### config.mk
export PLATFORM = ihp-sg13g2
export DESIGN_NAME = queue14_arb
export DESIGN_NICKNAME = d
export VERILOG_FILES = /design/src/rtl/queue14_arb.sv
export SDC_FILE = /design/constraint.sdc
export NUM_CORES = 1
export LEC_CHECK = 0
export BUFFER_PORTS_ARGS = -buffer_cell sg13g2_buf_2
export CAP_MARGIN = 20
export CORE_ASPECT_RATIO = 1.5
export CORE_MARGIN = 20
export CORE_UTILIZATION = 54
export CTS_CLUSTER_SIZE = 4
export DETAILED_ROUTE_END_ITERATION = 12
export PLACE_DENSITY = 0.89
export SLEW_MARGIN = 20
export SYNTH_ARGS = -nofsm -noshare
export SYNTH_HDL_FRONTEND = slang
export SYNTH_SLANG_ARGS = --single-unit
### constraint.sdc
create_clock -name clk -period 6 [get_ports clk]
set_input_delay 1.2 -clock clk [delete_from_list [all_inputs] [get_ports clk]]
set_output_delay 1.2 -clock clk [all_outputs]
set_load 0.02 [all_outputs]
### src/rtl/queue14_arb.sv
// rtl/queue14_arb.sv - round-robin write arbiter and occupancy controller for a 64-slot, 14-bit queue
module queue14_arb #(
    parameter int NREQ = 4
) (
    input  logic              clk,
    input  logic              rst,
    input  logic [NREQ-1:0]   req,
    input  logic [14*NREQ-1:0] wdata,
    output logic [NREQ-1:0]   grant,
    input  logic              pop,
    output logic              valid,
    input  logic              flush,
    output logic [13:0]       q_din,
    output logic              q_wr_en,
    output logic              q_rd_en,
    output logic              q_rst,
    output logic [5:0]        count,
    output logic              full,
    output logic [5:0]        hwm
);

    localparam int PW = (NREQ > 1) ? $clog2(NREQ) : 1;

    logic [PW-1:0] ptr;
    logic [PW-1:0] ptr_next;
    logic [PW-1:0] grant_idx;
    logic          any_grant;
    logic          rst_hold;
    logic [5:0]    count_next;
    logic [5:0]    hwm_next;

    function automatic logic [PW-1:0] wrap_idx(input logic [PW-1:0] base, input int off);
        int s;
        s = int'(base) + off;
        if (s >= NREQ) s = s - NREQ;
        return PW'(s);
    endfunction

    // The queue never reports full itself, so occupancy 63 is the hard write stop.
    assign full    = (count == 6'd63);
    assign q_rst   = flush | rst | rst_hold;
    assign valid   = (count != 6'd0) && !q_rst;
    assign q_rd_en = pop & valid & ~flush;
    assign q_wr_en = any_grant;

    always_comb begin
        any_grant = 1'b0;
        grant_idx = '0;
        if (!(full || q_rst)) begin
            for (int off = 0; off < NREQ; off++) begin
                if (!any_grant && req[wrap_idx(ptr, off)]) begin
                    any_grant = 1'b1;
                    grant_idx = wrap_idx(ptr, off);
                end
            end
        end
    end

    always_comb begin
        grant = '0;
        if (any_grant) grant[grant_idx] = 1'b1;
    end

    always_comb begin
        q_din = '0;
        for (int i = 0; i < NREQ; i++) begin
            if (grant[i]) q_din = wdata[14*i +: 14];
        end
    end

    assign ptr_next = any_grant ? wrap_idx(grant_idx, 1) : ptr;

    always_comb begin
        count_next = count;
        if (flush) begin
            count_next = '0;
        end else begin
            case ({q_wr_en, q_rd_en})
                2'b10:   count_next = count + 6'd1;
                2'b01:   count_next = count - 6'd1;
                default: count_next = count;
            endcase
        end
    end

    always_comb begin
        hwm_next = hwm;
        if (flush)                 hwm_next = '0;
        else if (count_next > hwm) hwm_next = count_next;
    end

    // rst_hold stretches q_rst so the queue sees a synchronous reset edge after rst releases.
    always_ff @(posedge clk or posedge rst) begin
        if (rst) begin
            count    <= '0;
            hwm      <= '0;
            ptr      <= '0;
            rst_hold <= 1'b1;
        end else begin
            count    <= count_next;
            hwm      <= hwm_next;
            ptr      <= ptr_next;
            rst_hold <= 1'b0;
        end
    end

endmodule

Yosys cells after proc, flatten, opt, wreduce, memory -nomap -nowiden
Cells that the tools add are included.

cells by class
  eq/ne operators = 3
  add/subtract/negate cells = 11
  magnitude comparators = 12
  reductions and logical operators = 12
  bitwise logic cells = 5
  mux-type cells = 41

operators by type and width
  kind                   number
  $mux W14               4
  $mux W2                14
  $mux W6                3
  $lt A2 B3 Y1 const B   5
  $mux W1                13
  $ge A3 B3 Y1 const B   4
  $pmux W6 S2            1
  $sub A2 B1 Y2 const B  5
  $bmux W1 S2            4
  $add A2 B1 Y3 const B  2
  $add A2 B2 Y3 const B  2
  $add A6 B1 Y6 const B  1
  $eq A6 B6 Y1 const B   1
  $gt A6 B6 Y1           1
  $reduce_bool A6 Y1     1
  $sub A6 B1 Y6 const B  1
  $logic_and A1 B1 Y1    5
  $logic_not A1 Y1       4
  $mux W4                1
  $ge A2 B3 Y1 const B   1
  $and A1 B1 Y1          2
  $demux W1 S2           1
  $eq A2 B1 Y1 const B   1
  $eq A2 B2 Y1 const B   1
  5 further kinds        6

storage, ports and cells
  register bits = 15
  logic and storage cells = 88
  bits of input ports = 64

Longest topological paths before layout
  word-level depth = 29
  mapped depth = 12
  gate-level depth less buffers = 10

Worst setup path before layout
No wires, ideal clock.

  path type = input port to output port
  start = in flush
  end = out grant[0]
  stages = 7
  setup slack = 2266 ps
  arrival time = 2534 ps
  data required time = 4800 ps
  cell sequence = buf_1 -> nor2_1 -> inv_1 -> nor3_1 -> buf_1 -> inv_1 -> nor3_1

RTL lines
  item                       line  RTL
  start: declaration         12    input logic flush,
  $or A1 B1 Y1 (2 in a row)  41    assign q_rst = flush | rst | rst_hold;
  named net q_rst            16    output logic q_rst,
  $logic_or A1 B1 Y1         49    if (!(full || q_rst)) begin
  $mux W1                    49
  named net q_wr_en          14    output logic q_wr_en,
  $mux W4                    61    if (any_grant) grant[grant_idx] = 1'b1;
  end: declaration           9     output logic [NREQ-1:0] grant,

The timed path passes the listed nets, and every way through them passes these cells.

Worst setup path after layout
  start = in rst
  end = out q_din[9]

on the way
  longest elaborated chain between the ends = 13

RTL lines
  item                                                                       line  RTL
  start: declaration                                                         6     input logic rst,
  $or A1 B1 Y1 * (2 in a row)                                                41
  $logic_or A1 B1 Y1 *                                                       49
  $mux W2                                                                    49
  $lt A2 B3 Y1 (implied by the code) / $ge A2 B1 Y1 (equally long branches)  61
  $logic_and A1 B1 Y1 (implied by the code)                                  61
  $mux W1 (implied by the code)                                              61
  $demux W1 S2                                                               61
  $mux W4 *                                                                  61
  $mux W14 (3 in a row)                                                      67    if (grant[i]) q_din = wdata[14*i +: 14];
  $mux W14 *                                                                 67
  end: declaration                                                           13    output logic [13:0] q_din,

Every way passes the cells marked *; elsewhere a longest branch is shown, timed or not.

==> metrics.txt <==
# TYPE chip_impl_metric gauge
chip_impl_info{name="root_buffer",value="buf_4"} 1
chip_impl_metric{name="port_buffers",unit=""} 98
chip_impl_metric{name="cts_buffer_depth",unit=""} 2
chip_impl_metric{name="dr_total_vias",unit=""} 2371
chip_impl_metric{name="htree_num_levels",unit=""} 2
chip_impl_metric{name="dp_worst_setup_slack",unit="ns"} 1.950
chip_impl_info{name="hold_path.class",value="flop to flop"} 1
chip_impl_metric{name="route.detailed.wl_per_inst",unit="um"} 25.32
chip_impl_info{name="unrepaired_setup_endpoints_after_global_routing",value="no"} 1
chip_impl_metric{name="fin_setup_tns",unit="ns"} 0
chip_impl_metric{name="fin_nets",unit=""} 448
chip_impl_metric{name="post_cts_resize_count",unit=""} 0
chip_impl_metric{name="synth_sequential_area_ratio",unit="%"} 22.02
chip_impl_metric{name="hold_fix_buffers_at_cts",unit=""} 0
chip_impl_metric{name="routed-wl-metal4",unit="um"} 734
chip_impl_metric{name="slew_headroom",unit="%"} 82.61
chip_impl_metric{name="area_growth_synth_to_finish",unit="%"} 29.96
chip_impl_metric{name="detailed_place_hpwl",unit="um"} 8261
chip_impl_metric{name="layout_min_cycle_time",unit="ns"} 4.089
chip_impl_metric{name="initialDrtViolationCount",unit=""} 226
chip_impl_metric{name="finalMaxSlewViolations",unit=""} 0
chip_impl_metric{name="die_width",unit="um"} 104.2
chip_impl_metric{name="num_antenna_cells",unit=""} 0
chip_impl_metric{name="coreArea",unit="um2"} 5792
chip_impl_metric{name="count_of_endpoints_failing_setup_in_the_final_report",unit=""} 0
chip_impl_metric{name="fin_area",unit="um2"} 4336
chip_impl_metric{name="initial_core_utilization",unit="%"} 57.61
chip_impl_metric{name="fanout_violations",unit=""} 0
chip_impl_metric{name="fmax",unit="MHz"} 244.6
chip_impl_metric{name="ys_seq_elements",unit=""} 15
chip_impl_metric{name="routed-wl-metal3",unit="um"} 4021
chip_impl_metric{name="tritoncts.num_buffers",unit=""} 5
chip_impl_metric{name="wl_metal2",unit="um"} 4941
chip_impl_metric{name="drc",unit=""} 0
chip_impl_metric{name="syn_area_per_cell",unit="um2"} 12.18
chip_impl_metric{name="crit_required",unit="ns"} 4.80
chip_impl_metric{name="timing.critical_path.fanout_max",unit=""} 8
chip_impl_metric{name="global_route_wire_length_before_repair",unit="um"} 14950
chip_impl_metric{name="grt_util_all_layers",unit="%"} 9.718
chip_impl_metric{name="detailed_place.area",unit="um2"} 4258
chip_impl_metric{name="die_y",unit="um"} 136.3
chip_impl_metric{name="synth_area",unit="um2"} 3337
chip_impl_metric{name="dieArea",unit="um2"} 14200
chip_impl_metric{name="min_setup_slack_post_route",unit="ns"} 1.911
chip_impl_metric{name="design.portCount",unit=""} 99
chip_impl_metric{name="power-per-cell-area",unit="nW/um2"} 72.16
chip_impl_metric{name="routed_wirelength",unit="um"} 9696
chip_impl_info{name="tritoncts",value="done"} 1
chip_impl_info{name="status",value="completed"} 1
chip_impl_metric{name="standby_leakage_power",unit="nW"} 119.2
chip_impl_metric{name="gp_routability_congestion",unit=""} 0.6341
chip_impl_metric{name="globalRoute.totalOverflow",unit=""} 0
chip_impl_metric{name="vdd_drop_max",unit="uV"} 1621
chip_impl_metric{name="synth-warning-count",unit=""} 1
chip_impl_metric{name="maxCapViolations",unit=""} 0
chip_impl_info{name="worstSetupPathType",value="primary input to output port"} 1
chip_impl_metric{name="fraction_of_the_cycle_the_final_worst_path_needs",unit="%"} 68.14
chip_impl_metric{name="detail-route-antenna-nets",unit=""} 0
chip_impl_metric{name="detail_route.first_pass.iterations",unit=""} 4
chip_impl_metric{name="via_density_per_instance",unit=""} 6.191
chip_impl_metric{name="clock_pin_slew_on_the_worst_setup_and_hold_paths",unit="ns"} 0.03
chip_impl_metric{name="post_synthesis_net_count",unit=""} 338
chip_impl_metric{name="initial_antenna_violation_count",unit=""} 0
chip_impl_metric{name="hold_viol_final",unit=""} 0
chip_impl_metric{name="tapcell.inserted",unit=""} 0
chip_impl_metric{name="largest_net_degree_at_the_start_of_global_routing",unit=""} 9
chip_impl_metric{name="cp.arrival",unit="ns"} 2.89
chip_impl_metric{name="postSynthCellCount",unit=""} 274
chip_impl_metric{name="timing_worst_slew_pin_value",unit="ns"} 0.4360
chip_impl_metric{name="first_global_vias",unit=""} 2255
chip_impl_info{name="worstSetupStartpointType",value="primary input"} 1
chip_impl_metric{name="drive_gt1_share",unit="%"} 28.98
chip_impl_metric{name="number_of_core_rows",unit=""} 24
chip_impl_metric{name="cts.repair_timing.setup_buffer_count",unit=""} 0
chip_impl_metric{name="netlist-cell-type-count",unit=""} 33
chip_impl_metric{name="r2r_slack",unit="ns"} 3.92
chip_impl_info{name="cp-end-kind",value="output port"} 1
chip_impl_metric{name="worst_clock_skew",unit="ns"} 0.004907
chip_impl_metric{name="clock_sink_count",unit=""} 15
chip_impl_info{name="commonest_cells_after_routing_fill_and_taps_aside",value="98 x buf_2, 30 x a21oi_1, 29 x nand2_1"} 1
chip_impl_info{name="final_common_cell",value="buf_2"} 1
chip_impl_metric{name="worstSkewPairLatency",unit="ns"} 0.18
-- worst max-delay path: stages --
cell      delay (ns)
buf_2           0.06
nand2b_2        0.15
nor2_1          0.16
inv_1           0.17
nor3_1          0.34
buf_1           0.20
buf_1           0.18
nand3_1         0.14
a21oi_1         0.11
a21o_1          0.09
buf_2           0.10
-- through the flow --
stage / hold slack, ns / total power, mW / utilization [%] / std cells
final: 0.3578 / 0.3129 / 74.87 / 383
after global routing: 0.3728 / 0.3271 / 74.87 / 383
after floorplan: 0.3080 / 0.2217 / - / 274
after detailed placement: 0.3533 / 0.2603 / 73.53 / 377
after global placement: 0.3442 / 0.2573 / 73.53 / 377
after CTS: 0.3627 / 0.3133 / 74.87 / 383
-- cells in the mapped netlist (all sizes together) --
master	instances	share of area, %
a21oi	30	8.2
nand2	29	6.3
a21o	20	7.7
nand3	19	5.2
inv	17	2.8
nor2	17	3.7
mux2	16	8.8
dfrbpq	15	22
nand2b	15	4.2
buf	14	3.2
nor3	12	3.3
o21ai	12	3.3
nor2b	8	2.2
nor4	8	3.3
a221oi	7	3.0
and2	5	1.4
nand3b	5	1.9
or2	5	1.4
or3	5	1.9
and3	4	1.5
and4	2	0.87
nand4	2	0.65
or4	2	0.87
xnor2	2	0.87
a22oi	1	0.33
mux4	1	1.1
tiehi	1	0.22
-- state kept, by name, indices dropped and copies added, names as in the netlist --
register  flops
count         6
hwm           6
ptr           2
rst_hold      1
-- final timing paths --
path,startpoint,cells after the start,endpoint
worst min register to register,ptr[0]$_DFFE_PP0P_,2,ptr[0]$_DFFE_PP0P_
worst min-delay path,ptr[0]$_DFFE_PP0P_,2,ptr[0]$_DFFE_PP0P_
worst max-delay path,rst,11,q_din[9]
worst max register to register,count[1]$_DFF_PP0_,9,hwm[1]$_DFFE_PP0P_
max in group asynchronous,rst,3,count[0]$_DFF_PP0_
min in group asynchronous,rst,2,count[5]$_DFF_PP0_
-- power by group --
group	internal (mW)	switching [mW]
logic	0.0542	0.0537
registers	0.145	0.00640
clock network	0.0309	0.0223
total	0.230	0.0824
-- routing by layer --
| layer | track usage (%) | share of wire (%) | vias to the layer above |
|---|---|---|---|
| Metal3 | 13.81 | 41 | 128 |
| Metal1 | - | - | 1208 |
| Metal5 | 0 | 0 | - |
| Metal2 | 26.75 | 51 | 1035 |
| Metal4 | 0.2853 | 7.6 | 0 |
-- cell type report --
| class | count | area (um2) |
|---|---|---|
| clock inverters | 1 | 5.443 |
| flip-flops and latches | 15 | 734.8 |
| clock buffers | 5 | 72.58 |
| inverters | 17 | 92.53 |
| multi-input cells | 227 | 2397 |
| tie cells | 1 | 7.258 |
| repair buffers | 117 | 1027 |
| fillers | 279 | 1455 |
-- logic make-up after synthesis --
kind of cell           synth area share (%)
AO/OA/AOI/OAI                         22.46
multiplexers                          9.951
other                                0.2175
buffers and inverters                 5.927
AND/OR/NAND/NOR                       38.55
XOR/XNOR                             0.8700
flip-flops                            22.02
(Power assumes the default switching activity.)
